`config.mk`:
```
export PLATFORM = ihp-sg13g2
export DESIGN_NAME = display_composer
export DESIGN_NICKNAME = d
export VERILOG_FILES = /design/src/rtl/display_pkg.sv /design/src/rtl/display_composer_tick_divider.sv /design/src/rtl/display_composer.sv
export SDC_FILE = /design/constraint.sdc
export NUM_CORES = 1
export LEC_CHECK = 0
export BUFFER_PORTS_ARGS = -buffer_cell sg13g2_buf_2
export CORE_UTILIZATION = 35
export CTS_CLUSTER_DIAMETER = 60
export DETAILED_ROUTE_END_ITERATION = 7
export PLACE_DENSITY_LB_ADDON = 0.3
export SLEW_MARGIN = 5
export SYNTH_ARGS = -nofsm -noshare
export SYNTH_HDL_FRONTEND = slang
export SYNTH_SLANG_ARGS = --single-unit
```
`constraint.sdc`:
```
create_clock -name clk -period 2.3 [get_ports clk]
set_clock_uncertainty 0.1 [all_clocks]
set_input_delay 0.23 -clock clk [delete_from_list [all_inputs] [get_ports clk]]
set_output_delay 0.23 -clock clk [all_outputs]
set_load 0.1 [all_outputs]
```
`src/rtl/display_pkg.sv`:
```
// Shared glyph codes, display_state encodings and the GAME-OVER banner ROM.
package display_pkg;

  localparam int unsigned G_A     = 10;
  localparam int unsigned G_D     = 13;
  localparam int unsigned G_E     = 14;
  localparam int unsigned G_G     = 16;
  localparam int unsigned G_H     = 17;
  localparam int unsigned G_I     = 18;
  localparam int unsigned G_L     = 19;
  localparam int unsigned G_M     = 20;
  localparam int unsigned G_P     = 21;
  localparam int unsigned G_S     = 22;
  localparam int unsigned G_T     = 23;
  localparam int unsigned G_V     = 24;
  localparam int unsigned G_DASH  = 25;
  localparam int unsigned G_BLANK = 26;
  localparam int unsigned G_R     = 27;

  localparam logic [3:0] ST_IDLE     = 4'd0;
  localparam logic [3:0] ST_TIME     = 4'd1;
  localparam logic [3:0] ST_SPEED    = 4'd2;
  localparam logic [3:0] ST_LEVEL    = 4'd3;
  localparam logic [3:0] ST_STANDBY  = 4'd4;
  localparam logic [3:0] ST_GAMEOVER = 4'd5;
  localparam logic [3:0] ST_BANNER   = 4'd6;

  localparam int unsigned MSG_LEN = 9;

  // Banner tape entry: "GAME-OVER" then blanks; the O reuses the zero glyph.
  function automatic int unsigned msg_glyph(input int unsigned idx);
    case (idx)
      32'd0:   return G_G;
      32'd1:   return G_A;
      32'd2:   return G_M;
      32'd3:   return G_E;
      32'd4:   return G_DASH;
      32'd5:   return 32'd0;
      32'd6:   return G_V;
      32'd7:   return G_E;
      32'd8:   return G_R;
      default: return G_BLANK;
    endcase
  endfunction

endpackage

```
`src/rtl/display_composer_tick_divider.sv`:
```
// Free-running 0..DIV-1 counter; tick marks the terminal count, restart forces it to 0.
module tick_divider #(
  parameter int unsigned DIV = 2
) (
  input  logic clk,
  input  logic rst,
  input  logic restart,
  output logic tick
);

  localparam int unsigned CW = $clog2(DIV);

  logic [CW-1:0] cnt;

  // restart wins over a coincident terminal count
  assign tick = !restart && (cnt == CW'(DIV - 1));

  // count, wrapping on terminal count or restart
  always_ff @(posedge clk) begin
    if (rst) begin
      cnt <= '0;
    end else if (restart || tick) begin
      cnt <= '0;
    end else begin
      cnt <= cnt + CW'(1);
    end
  end

endmodule

```
`src/rtl/display_composer.sv`:
```
// Registered 7-seg frame composer: layouts, blinking flash digit, scrolling banner.
module display_composer
  import display_pkg::*;
#(
  parameter int unsigned NUM_DIGITS = 6,
  parameter int unsigned GLYPH_W    = 5,
  parameter int unsigned BLINK_DIV  = 25000000,
  parameter int unsigned SCROLL_DIV = 12500000
) (
  input  logic                          clk,
  input  logic                          rst,
  input  logic [3:0]                    display_state,
  input  logic [1:0]                    level_number,
  input  logic [1:0]                    speed_number,
  input  logic [3:0]                    num_to_flash,
  input  logic                          no_num_to_flash,
  input  logic                          g_or_h,
  input  logic                          new_high,
  input  logic [3:0]                    score10s,
  input  logic [3:0]                    score1s,
  input  logic [3:0]                    timer10s,
  input  logic [3:0]                    timer1s,
  input  logic [3:0]                    best10s,
  input  logic [3:0]                    best1s,
  output logic [NUM_DIGITS*GLYPH_W-1:0] disp_flat,
  output logic                          blink_phase,
  output logic                          frame_strobe
);

  localparam int unsigned TAPE_L = MSG_LEN + NUM_DIGITS;
  localparam int unsigned IDX_W  = $clog2(TAPE_L);
  localparam int unsigned DISP_W = NUM_DIGITS * GLYPH_W;

  logic [3:0]         prev_state;
  logic [3:0]         prev_num;
  logic               prev_no_num;
  logic               blink_restart_c;
  logic               scroll_restart_c;
  logic               blink_tick;
  logic               scroll_tick;
  logic               phase_next;
  logic [IDX_W-1:0]   idx;
  logic [IDX_W-1:0]   idx_next;
  logic [GLYPH_W-1:0] frame [NUM_DIGITS];
  logic [DISP_W-1:0]  disp_next;
  int unsigned        tp;

  function automatic logic [GLYPH_W-1:0] bcd_glyph(input logic [3:0] v);
    return (v > 4'd9) ? GLYPH_W'(G_DASH) : GLYPH_W'(v);
  endfunction

  assign blink_restart_c = (display_state != prev_state)
                        || (!no_num_to_flash && (num_to_flash != prev_num))
                        || (prev_no_num && !no_num_to_flash);

  // scroll is parked at 0 outside BANNER and on the entry cycle
  assign scroll_restart_c = (display_state != ST_BANNER) || (prev_state != ST_BANNER);

  tick_divider #(.DIV(BLINK_DIV)) u_blink (
    .clk     (clk),
    .rst     (rst),
    .restart (blink_restart_c),
    .tick    (blink_tick)
  );

  tick_divider #(.DIV(SCROLL_DIV)) u_scroll (
    .clk     (clk),
    .rst     (rst),
    .restart (scroll_restart_c),
    .tick    (scroll_tick)
  );

  // next blink phase and scroll index; the frame is built from these so it matches the registered phase
  always_comb begin
    phase_next = blink_phase;
    idx_next   = idx;
    if (blink_restart_c) begin
      phase_next = 1'b1;
    end else if (blink_tick) begin
      phase_next = !blink_phase;
    end
    if (scroll_restart_c) begin
      idx_next = '0;
    end else if (scroll_tick) begin
      idx_next = (idx == IDX_W'(TAPE_L - 1)) ? '0 : idx + IDX_W'(1);
    end
  end

  // next-frame glyph mux
  always_comb begin
    tp = 0;
    for (int unsigned i = 0; i < NUM_DIGITS; i++) begin
      frame[i] = GLYPH_W'(G_BLANK);
    end
    case (display_state)
      ST_TIME: begin
        frame[0] = GLYPH_W'(G_T);
        frame[1] = GLYPH_W'(G_I);
        frame[2] = GLYPH_W'(G_M);
        frame[3] = GLYPH_W'(G_E);
        frame[4] = bcd_glyph(timer10s);
        frame[5] = bcd_glyph(timer1s);
      end
      ST_SPEED: begin
        frame[0] = GLYPH_W'(G_S);
        frame[1] = GLYPH_W'(G_P);
        frame[2] = GLYPH_W'(G_E);
        frame[3] = GLYPH_W'(G_E);
        frame[4] = GLYPH_W'(G_D);
        frame[5] = GLYPH_W'(speed_number);
      end
      ST_LEVEL: begin
        frame[0] = GLYPH_W'(G_L);
        frame[1] = GLYPH_W'(G_E);
        frame[2] = GLYPH_W'(G_V);
        frame[3] = GLYPH_W'(G_E);
        frame[4] = GLYPH_W'(G_L);
        frame[5] = GLYPH_W'(level_number);
      end
      ST_STANDBY: begin
        if (no_num_to_flash) begin
          frame[0] = GLYPH_W'(G_DASH);
        end else if (phase_next) begin
          frame[0] = bcd_glyph(num_to_flash);
        end else begin
          frame[0] = GLYPH_W'(G_BLANK);
        end
        frame[1] = GLYPH_W'(G_DASH);
        frame[2] = GLYPH_W'(G_DASH);
        frame[3] = GLYPH_W'(G_DASH);
        frame[4] = bcd_glyph(timer10s);
        frame[5] = bcd_glyph(timer1s);
      end
      ST_GAMEOVER: begin
        if (!(new_high && !phase_next)) begin
          frame[0] = GLYPH_W'(G_S);
          frame[1] = bcd_glyph(score10s);
          frame[2] = bcd_glyph(score1s);
          frame[3] = g_or_h ? GLYPH_W'(G_G) : GLYPH_W'(G_H);
          frame[4] = bcd_glyph(best10s);
          frame[5] = bcd_glyph(best1s);
        end
      end
      ST_BANNER: begin
        for (int unsigned i = 0; i < NUM_DIGITS; i++) begin
          tp = 32'(idx_next) + i;
          if (tp >= TAPE_L) begin
            tp = tp - TAPE_L;
          end
          frame[i] = GLYPH_W'(msg_glyph(tp));
        end
      end
      default: begin
        for (int unsigned i = 0; i < 6; i++) begin
          frame[i] = GLYPH_W'(G_DASH);
        end
      end
    endcase
  end

  for (genvar gi = 0; gi < NUM_DIGITS; gi++) begin : g_pack
    assign disp_next[gi*GLYPH_W +: GLYPH_W] = frame[gi];
  end

  // frame register, change strobe and input history for restart detection
  always_ff @(posedge clk) begin
    if (rst) begin
      disp_flat    <= {NUM_DIGITS{GLYPH_W'(G_DASH)}};
      blink_phase  <= 1'b1;
      frame_strobe <= 1'b0;
      idx          <= '0;
      prev_state   <= ST_IDLE;
      prev_num     <= 4'd0;
      prev_no_num  <= 1'b0;
    end else begin
      disp_flat    <= disp_next;
      blink_phase  <= phase_next;
      frame_strobe <= (disp_next != disp_flat);
      idx          <= idx_next;
      prev_state   <= display_state;
      prev_num     <= num_to_flash;
      prev_no_num  <= no_num_to_flash;
    end
  end

endmodule
```
==> impl_metrics.env, run 1 <==
export IMPL_status="complete, but fails checks"
export IMPL_violations="fanout limit, setup timing"
export IMPL_grt_max_degree=17
export IMPL_yosys_area_top_type="dfrbpq_1"
export IMPL_cp_end_kind="flip-flop"
export IMPL_clock_sinks=94
export IMPL_drt_wl_total_microns=33000
export IMPL_htreeDepth=4
export IMPL_grt_pass1_wl_microns=50400
export IMPL_max_freq_ghz=0.434
export IMPL_place_hpwl_microns=27000
export IMPL_final_hold_violation_count=0
export IMPL_start_util_pct=35.8
export IMPL_final_core_util_pct=45.7
export IMPL_p_int_mw=3.39
export IMPL_finalCritPeriodShare_pct=100
export IMPL_nets=1273
export IMPL_dr_wl_metal4_microns=2390
export IMPL_design_area_sq_mm=0.0159
export IMPL_io_buffers=72
export IMPL_pwr_share_seq_pct=53.2
export IMPL_worstSetupStartpointType="flip-flop"
export IMPL_wl_metal3_microns=14300
export IMPL_clock_path_buffers=2
export IMPL_cts_tree="built"
export IMPL_synth_area_top_cells="dfrbpq_1 (37%), nor2_1 (7.6%), nand2_1 (4.9%)"
export IMPL_avgSynthCellArea_sq_um=14.2
export IMPL_numCtsBuffers=17
export IMPL_multi_input_area_sq_mm=0.00718
export IMPL_via_count=7348
export IMPL_worstSetupPathType="flip-flop to flip-flop"
export IMPL_syn_area_sq_mm=0.0125
export IMPL_period_minus_slack_ps=2300
export IMPL_area_growth_pct=27.9
export IMPL_ioPinCount=73
export IMPL_antenna_found_initial=0
export IMPL_rsz0062_at_grt="yes"
export IMPL_final_common_cell="buf_1"
export IMPL_crit_fanout=3
export IMPL_wl_per_cell_microns=26.8
export IMPL_die_w_microns=224
export IMPL_arrival_ps=2380
export IMPL_p_comb_share_pct=8.9
export IMPL_gp_congestion=0.575
export IMPL_cts_root_buf="buf_8"
export IMPL_leakage_nw=1250
export IMPL_syn_inst=880
export IMPL_synth_seq_cells=94
export IMPL_worst_pin_slew_ps=347
export IMPL_overflow=0
export IMPL_clkTransAtPathRegs_ps=30
export IMPL_ys_seq_area_share_pct=36.9
export IMPL_drt_iter0_drc=572
export IMPL_synth_top_area_share_pct=36.9
export IMPL_finalSetupTns_ps=-4.45
export IMPL_layoutNonFillerInstCount=1232
export IMPL_ys_flop_type="dfrbpq_1"
export IMPL_seq_area_sq_mm=0.00461
export IMPL_drc=0
export IMPL_hp_class="input pin to flip-flop"
export IMPL_nWellTaps=0
export IMPL_setup_ws_ps=-4.45
export IMPL_synth_warnings=1
export IMPL_antenna_diode_count=0
export IMPL_mostFrequentLayoutCells="buf_1 (191), nor2_1 (128), buf_2 (96)"
export IMPL_drtAntennaViolNets=0
export IMPL_die_area_sq_mm=0.0500
export IMPL_num_fill_cells=2171
export IMPL_post_dp_cell_area_sq_mm=0.0150
export IMPL_dr_pass1_iters=4
export IMPL_rows=49
export IMPL_p_sw_uw=795
export IMPL_core_area_sq_mm=0.0349
export IMPL_grt_pass1_vias=7251
export IMPL_slew_violations=0
export IMPL_drv_cap=0
export IMPL_vias_per_cell=5.96
export IMPL_drv_fanout=1
export IMPL_ir_worst_vdd_mv=5.11
export IMPL_fp_dieH_microns=224
export IMPL_numPlacedInstances=1196
export IMPL_cp_data_required_time_ps=2380
export IMPL_gr_usage_all_layers_pct=8.79
export IMPL_layout_drive_gt1_share_pct=12.7
export IMPL_power_density_mw_per_mm2=263
export IMPL_drt_metal2_wl_microns=16300
export IMPL_p_clk_share_pct=37.8
export IMPL_synthDistinctLibCells=36
export IMPL_setup_violations=1
export IMPL_switching_share_pct=19.0
export IMPL_clk_latency_ps=300
export IMPL_max_slew_margin_pct=86.1
## logic make-up (layout without fill, tap and decap cells)
logic type             count (synthesis)  in the layout  synth area share (%)
AND/OR/NAND/NOR                      459            459                  33.6
multiplexers                          16             16                  2.33
AO/OA/AOI/OAI                        145            145                  12.3
other                                  1             94                0.0582
XOR/XNOR                              77             77                  8.97
flip-flops                            94             94                  36.9
buffers and inverters                 88            347                  5.81
## timing repair
item / 4_1_cts / 5_1_grt
hold endpoints to repair: 4 / 0
hold buffers: 4 / 0
setup buffers: 9 / 5
resized for setup: 3 / 12
endpoints found under the setup margin: 1 / 4
cloned: 0 / 0
pin swaps: 11 / 8
## synthesized netlist by cell type, types with 8 or more instances
| cell type | instances |
|---|---|
| nor2_1 | 130 |
| dfrbpq_1 | 94 |
| nand2_1 | 85 |
| o21ai_1 | 51 |
| a21oi_1 | 42 |
| buf_1 | 41 |
| xor2_1 | 40 |
| nand3_1 | 39 |
| nor2b_1 | 39 |
| xnor2_1 | 37 |
| a221oi_1 | 27 |
| nand2b_1 | 26 |
| nand4_1 | 24 |
| and2_1 | 21 |
| inv_1 | 20 |
| and4_1 | 19 |
| buf_2 | 17 |
| mux2_1 | 16 |
| nor3_1 | 15 |
| nor4_1 | 15 |
| a22oi_1 | 14 |
| a21o_1 | 9 |
| buf_4 | 8 |
| nand3b_1 | 8 |
| nor4_2 | 8 |
| or4_1 | 8 |
## worst max-delay path, stage by stage (launching register included)
cell and delay, ps:
dfrbpq_1 200, and4_2 210, nand2_2 80, nor4_2 200
buf_1 110, buf_1 60, buf_1 80, xor2_1 150
buf_1 100, o21ai_1 80, nand3_1 70, nand3_1 100
buf_4 120, mux2_1 140, and4_1 170, and4_1 160
a21oi_2 60
## worst paths after layout
| check | startpoint | endpoint | slack (ps) | depth (start not counted) |
|---|---|---|---|---|
| worst min register to register | u_blink.cnt[22] | u_blink.cnt[22] | 240 | 2 |
| worst max register to register | u_blink.cnt[2] | frame_strobe | -4 | 16 |
| worst max-delay path | u_blink.cnt[2] | frame_strobe | -4 | 16 |
| worst min-delay path | rst | prev_state[2] | 30 | 2 |
## routing by layer
metal	vias up	share of wire [%]	global-route usage, %
Metal2	3299	49	21.7
Metal4	8	7.2	0.574
Metal5	-	0.055	0
Metal1	3738	-	-
Metal3	303	43	13.8
## power by group through the flow
stage	sequential [mW]	combinational (mW)	clock [mW]
after floorplan	2.32	0.162	0
after global placement	2.25	0.361	0
after detailed placement	2.25	0.361	0
after CTS	2.23	0.369	1.62
after global routing	2.23	0.404	1.68
final	2.23	0.374	1.58
## state kept, by name, summed over array words and instances (netlist names)
signal	cells
blink_phase	1
disp_flat	30
frame_strobe	1
idx	4
prev_no_num	1
prev_num	4
prev_state	4
u_blink.cnt	25
u_scroll.cnt	24
## area by class of cell
type	instances	share of cell area, %
inverter	20	0.683
sequential	94	28.9
multi-input combinational	697	45.1
clock inverter	2	0.0683
tie	94	4.28
timing repair buffer	308	16.3
clock buffer	17	4.70
## per-stage QoR
| step | hold WS [ps] | setup slack [ps] | power (mW) |
|---|---|---|---|
| after floorplan | 181 | 104 | 2.49 |
| after global placement | 218 | -94.2 | 2.61 |
| after detailed placement | 221 | -79.0 | 2.61 |
| after CTS | 14.1 | 0.344 | 4.21 |
| after global routing | 25.3 | -143 | 4.31 |
| final | 28.9 | -4.45 | 4.19 |
No activity file was read; power rests on OpenSTA's default activity.
==> run 2: changes to the inputs <==
- CELL_PAD_IN_SITES_DETAIL_PLACEMENT: default -> 0
- CELL_PAD_IN_SITES_GLOBAL_PLACEMENT: default -> 1
==> run 2 against run 1 <==
First-iteration DRC count shrank 8.2%. The run still ends with fanout limit, setup timing unresolved. Global-route usage grew 0.11 points. Sequential share of layout area grew 0.071 points. Critical endpoint unchanged. Die area is the same. Worst setup slack lost 92 ps.
==> impl_metrics.env, run 2 (synthesis results as in run 1) <==
export IMPL_wl_per_cell_microns=27.1
export IMPL_crit_cells=13
export IMPL_place_hpwl_microns=27800
export IMPL_nets=1274
export IMPL_hold_path_depth=3
export IMPL_grt_max_degree=17
export IMPL_cp_top_family="simple AND/OR/NAND/NOR gates"
export IMPL_start_util_pct=35.8
export IMPL_die_area_sq_mm=0.0500
export IMPL_ir_worst_vdd_mv=6.65
export IMPL_top_regs="disp_flat x30, u_blink.cnt x25, u_scroll.cnt x24"
export IMPL_seq_area_sq_mm=0.00460
export IMPL_htreeDepth=4
export IMPL_rows=49
export IMPL_leakage_nw=1240
export IMPL_drt_wl_total_microns=33500
export IMPL_hp_class="input pin to flip-flop"
export IMPL_worstSetupPathType="flip-flop to flip-flop"
export IMPL_antenna_found_initial=0
export IMPL_largest_register_ffs=30
export IMPL_clock_sinks=94
export IMPL_drv_fanout=1
export IMPL_final_common_cell="buf_1"
export IMPL_worstSetupStartpointType="flip-flop"
export IMPL_dr_pass1_iters=4
export IMPL_drv_cap=0
export IMPL_io_buffers=72
export IMPL_fp_dieH_microns=224
export IMPL_holdPathEnd="prev_num[0]"
export IMPL_cts_root_buf="buf_8"
export IMPL_layout_drive_gt1_share_pct=11.7
export IMPL_post_dp_cell_area_sq_mm=0.0150
export IMPL_clk_latency_ps=310
export IMPL_drtAntennaViolNets=0
export IMPL_ioPinCount=73
export IMPL_grt_pass1_wl_microns=50800
export IMPL_cp_slowest_cell="nand4_1"
export IMPL_antenna_diode_count=0
export IMPL_period_minus_slack_ps=2400
export IMPL_status="complete, but fails checks"
export IMPL_via_count=7404
export IMPL_r2r_start="u_scroll.cnt[1]"
export IMPL_cp_common_cell="nor4_2"
export IMPL_worst_pin_slew_ps=341
export IMPL_top_usage_layer="Metal2"
export IMPL_multi_input_area_sq_mm=0.00715
export IMPL_arrival_ps=2480
export IMPL_drt_iter0_drc=525
export IMPL_crit_fanout=4
export IMPL_path_cells="nand4_1 > buf_4 > nor4_2 > buf_1 > and4_2 > o21ai_1 > nor4_2 > a21oi_1 > nor3_1 > nand4_1 > nor4_2 > and4_1 > a21oi_2"
export IMPL_holdCritStartpoint="num_to_flash[0]"
export IMPL_rsz0062_at_grt="yes"
export IMPL_cts_tree="built"
export IMPL_largest_register="disp_flat"
export IMPL_slew_violations=0
export IMPL_nWellTaps=0
export IMPL_detailedPlace_worstSlack_ps=-115
export IMPL_numCtsBuffers=17
export IMPL_grtUsagemetal4_pct=0.0870
export IMPL_mostFrequentLayoutCells="buf_1 (196), nor2_1 (130), buf_2 (97)"
export IMPL_layoutNonFillerInstCount=1233
export IMPL_max_slew_margin_pct=86.4
export IMPL_design_area_sq_mm=0.0159
export IMPL_gp_congestion=0.553
export IMPL_reg2reg_depth=13
export IMPL_cp_end_kind="flip-flop"
export IMPL_max_freq_ghz=0.417
export IMPL_reg2reg_slack_ps=-100
export IMPL_overflow=0
export IMPL_critPathBufInv=2
export IMPL_area_growth_pct=27.5
export IMPL_die_w_microns=224
export IMPL_grt_pass1_vias=7457
export IMPL_power_density_mw_per_mm2=262
export IMPL_vias_per_cell=6.00
export IMPL_clkTransAtPathRegs_ps=30
export IMPL_globalRoutemetal2Util_pct=21.6
export IMPL_setup_violations=1
export IMPL_num_fill_cells=2207
export IMPL_drc=0
export IMPL_grt_metal3_usage_pct=14.6
export IMPL_max_stage_delay_ps=230
export IMPL_setup_ws_ps=-96.4
export IMPL_finalCritPeriodShare_pct=104
export IMPL_numPlacedInstances=1203
export IMPL_violations="fanout limit, setup timing"
export IMPL_r2r_end="frame_strobe"
export IMPL_cp_data_required_time_ps=2380
export IMPL_final_hold_violation_count=0
export IMPL_final_core_util_pct=45.6
export IMPL_gr_usage_all_layers_pct=8.91
export IMPL_core_area_sq_mm=0.0349
export IMPL_clock_path_buffers=2
==> run 2: changes by cell type in the layout (fill, tap and decap cells not counted), moves of 2 or more <==
cell,change
nor2_2,-2
buf_8,+2
buf_4,-7
nor2_1,+2
buf_1,+5
==> run 2: worst max-delay path by stage <==
| stage | endpoint | from |
|---|---|---|
| 3_5_place_dp | frame_strobe | u_scroll.cnt[2] |
| 5_1_grt | frame_strobe | u_blink.cnt[20] |
| 6_report | frame_strobe | u_scroll.cnt[1] |
| 2_1_floorplan | frame_strobe | u_blink.cnt[15] |
| 4_1_cts | frame_strobe | u_blink.cnt[17] |
| 3_3_place_gp | frame_strobe | display_state[1] |
==> run 2: worst reg2reg max path, stage by stage, from the launching register on <==
cell and delay, ps:
dfrbpq_1 200, nand4_1 120, buf_4 110, nor4_2 140, buf_1 130, and4_2 220, o21ai_1 130, nor4_2 200
a21oi_1 140, nor3_1 130, nand4_1 230, nor4_2 180, and4_1 200, a21oi_2 60
==> run 2: per-layer routing <==
layer   vias up  wire length, microns
Metal5        -                    23
Metal4        2                  2120
Metal3      285                 15300
Metal2     3378                 16100
Metal1     3739                     -
==> run 2: stage by stage <==
stage / TNS [ps] / hold slack (ps) / power [mW]
2_1_floorplan: 0 / 181 / 2.49
3_3_place_gp: -131 / 228 / 2.62
3_5_place_dp: -115 / 228 / 2.61
4_1_cts: -55.2 / 1.61 / 4.20
5_1_grt: -247 / 63.5 / 4.29
6_report: -96.4 / 75.1 / 4.17
==> run 2: report_power, final <==
part	total, mW	switching, mW	internal (mW)
registers	2.23	0.0164	2.21
logic	0.375	0.243	0.132
clock network	1.56	0.519	1.04
==> run 2: area by class of cell <==
cell class                 count  area share, %
timing repair buffer         309           16.3
inverter                      20          0.685
multi-input combinational    697           45.0
sequential                    94           29.0
clock inverter                 2         0.0685
clock buffer                  17           4.72
tie                           94           4.29
==> run 2: what timing repair did <==
| item | in CTS | in global routing |
|---|---|---|
| resized for setup | 1 | 3 |
| setup buffers | 3 | 4 |
| hold endpoints to repair | 4 | 1 |
| hold buffers | 3 | 1 |
| endpoints found under the setup margin | 1 | 2 |
| pin swaps | 3 | 4 |
==> run 3: changes to the inputs <==
- CTS_BUF_LIST: default -> sg13g2_buf_4 sg13g2_buf_8
==> run 3 against run 2 <==
The flow still finishes with violations (fanout limit, setup timing). Total power down 14%. Sequential share of layout area up 0.77 points. Global-route usage unchanged. Critical path type unchanged. Largest cell class unchanged.
==> impl_metrics.env, run 3 (synthesis results as in run 1) <==
export IMPL_status="complete, but fails checks"
export IMPL_violations="fanout limit, setup timing"
export IMPL_setup_violations=1
export IMPL_wl_per_cell_microns=27.3
export IMPL_htreeDepth=4
export IMPL_ioPinCount=73
export IMPL_top_regs="disp_flat x30, u_blink.cnt x25, u_scroll.cnt x24"
export IMPL_dr_pass1_iters=4
export IMPL_die_area_sq_mm=0.0500
export IMPL_antenna_found_initial=0
export IMPL_max_slew_margin_pct=86.4
export IMPL_drc=0
export IMPL_r2r_end="frame_strobe"
export IMPL_ir_worst_vdd_mv=5.05
export IMPL_start_util_pct=35.8
export IMPL_largest_register_ffs=30
export IMPL_cp_data_required_time_ps=2320
export IMPL_rsz0062_at_grt="yes"
export IMPL_holdCritStartpoint="rst"
export IMPL_rows=49
export IMPL_r2r_start="u_scroll.cnt[13]"
export IMPL_drtAntennaViolNets=0
export IMPL_crit_fanout=4
export IMPL_drt_wl_total_microns=33500
export IMPL_cts_root_buf="buf_8"
export IMPL_wl_metal3_microns=15200
export IMPL_final_common_cell="buf_1"
export IMPL_reg2reg_depth=13
export IMPL_power_density_mw_per_mm2=231
export IMPL_clock_sinks=94
export IMPL_final_core_util_pct=44.4
export IMPL_layout_drive_gt1_share_pct=11.7
export IMPL_overflow=0
export IMPL_num_fill_cells=2251
export IMPL_core_area_sq_mm=0.0349
export IMPL_clk_latency_ps=240
export IMPL_die_w_microns=224
export IMPL_detailedPlace_worstSlack_ps=-115
export IMPL_design_area_sq_mm=0.0155
export IMPL_antenna_diode_count=0
export IMPL_max_freq_ghz=0.415
export IMPL_io_buffers=72
export IMPL_hold_path_depth=2
export IMPL_post_dp_cell_area_sq_mm=0.0150
export IMPL_grt_max_degree=17
export IMPL_finalPower_mw=3.58
export IMPL_cp_end_kind="flip-flop"
export IMPL_gr_usage_all_layers_pct=8.91
export IMPL_numCtsBuffers=17
export IMPL_drt_metal2_wl_microns=16200
export IMPL_finalSetupTns_ps=-109
export IMPL_clock_path_buffers=2
export IMPL_nets=1270
export IMPL_cts_tree="built"
export IMPL_setup_ws_ps=-109
export IMPL_dr_wl_metal4_microns=2060
export IMPL_layoutNonFillerInstCount=1229
export IMPL_leakage_nw=1250
export IMPL_worst_pin_slew_ps=341
export IMPL_via_count=7367
export IMPL_holdPathEnd="prev_num[0]"
export IMPL_vias_per_cell=5.99
export IMPL_final_hold_violation_count=0
export IMPL_clkTransAtPathRegs_ps=40
export IMPL_numPlacedInstances=1203
export IMPL_drv_fanout=1
export IMPL_worstSetupStartpointType="flip-flop"
export IMPL_largest_register="disp_flat"
export IMPL_nWellTaps=0
export IMPL_finalCritPeriodShare_pct=105
export IMPL_grt_pass1_vias=7449
export IMPL_grt_pass1_wl_microns=50800
export IMPL_worstSetupPathType="flip-flop to flip-flop"
export IMPL_reg2reg_slack_ps=-110
export IMPL_area_growth_pct=24.2
export IMPL_slew_violations=0
export IMPL_whs_ps=43.3
export IMPL_fp_dieH_microns=224
export IMPL_period_minus_slack_ps=2410
export IMPL_drv_cap=0
export IMPL_arrival_ps=2430
export IMPL_gp_congestion=0.553
export IMPL_hp_class="input pin to flip-flop"
export IMPL_drt_iter0_drc=507
export IMPL_place_hpwl_microns=27800
export IMPL_mostFrequentLayoutCells="buf_1 (196), nor2_1 (130), buf_2 (97)"
[run 3: changes by cell type in the layout (fill, tap and decap cells not counted), sizes merged]
| cell | delta |
|---|---|
| dlygate4sd3 | -4 |
[run 3: worst max path at each step]
stage / start / to / depth (start not counted) / slack, ps
after global placement: display_state[1] / frame_strobe / 15 / -130
after floorplan: u_blink.cnt[15] / frame_strobe / 13 / 100
after global routing: u_scroll.cnt[13] / frame_strobe / 13 / -270
after detailed placement: u_scroll.cnt[2] / frame_strobe / 12 / -110
after CTS: u_blink.cnt[17] / frame_strobe / 12 / -60
final: u_scroll.cnt[13] / frame_strobe / 13 / -110
[run 3: area by class of cell]
| type | count | area [sq um] | share of cell area [%] |
|---|---|---|---|
| Clock buffer | 17 | 401 | 2.59 |
| Tie cell | 94 | 682 | 4.41 |
| Sequential cell | 94 | 4600 | 29.8 |
| Clock inverter | 2 | 10.9 | 0.0703 |
| Multi-Input combinational cell | 697 | 7150 | 46.2 |
| Timing Repair Buffer | 305 | 2520 | 16.3 |
| Inverter | 20 | 109 | 0.703 |
[run 3: worst max-delay path, stage by stage, from the launching register on]
cell,delay (ps)
dfrbpq_1,190
nand4_1,130
or4_1,230
buf_2,120
nor4_2,140
buf_2,140
o21ai_1,100
a22oi_1,140
o21ai_1,150
nor4_1,180
nand4_1,240
nor4_2,180
and4_1,190
a21oi_2,60
[run 3: where the power goes]
part / internal [mW] / switching [mW]
registers: 2.21 / 0.0161
logic: 0.128 / 0.243
clock network: 0.542 / 0.437
[run 3: layer usage]
layer	global-route usage (%)	vias to the layer above	share of wire, %
Metal5	0	-	0.11
Metal4	0.200	4	6.1
Metal3	14.5	273	45
Metal2	21.7	3355	48
Metal1	-	3735	-
[run 3: timing repair]
action / CTS / global route
pin swaps: 3 / 4
gates resized for setup: 1 / 3
setup endpoints to repair: 1 / 2
hold buffers: 0 / 0
setup buffers: 3 / 4
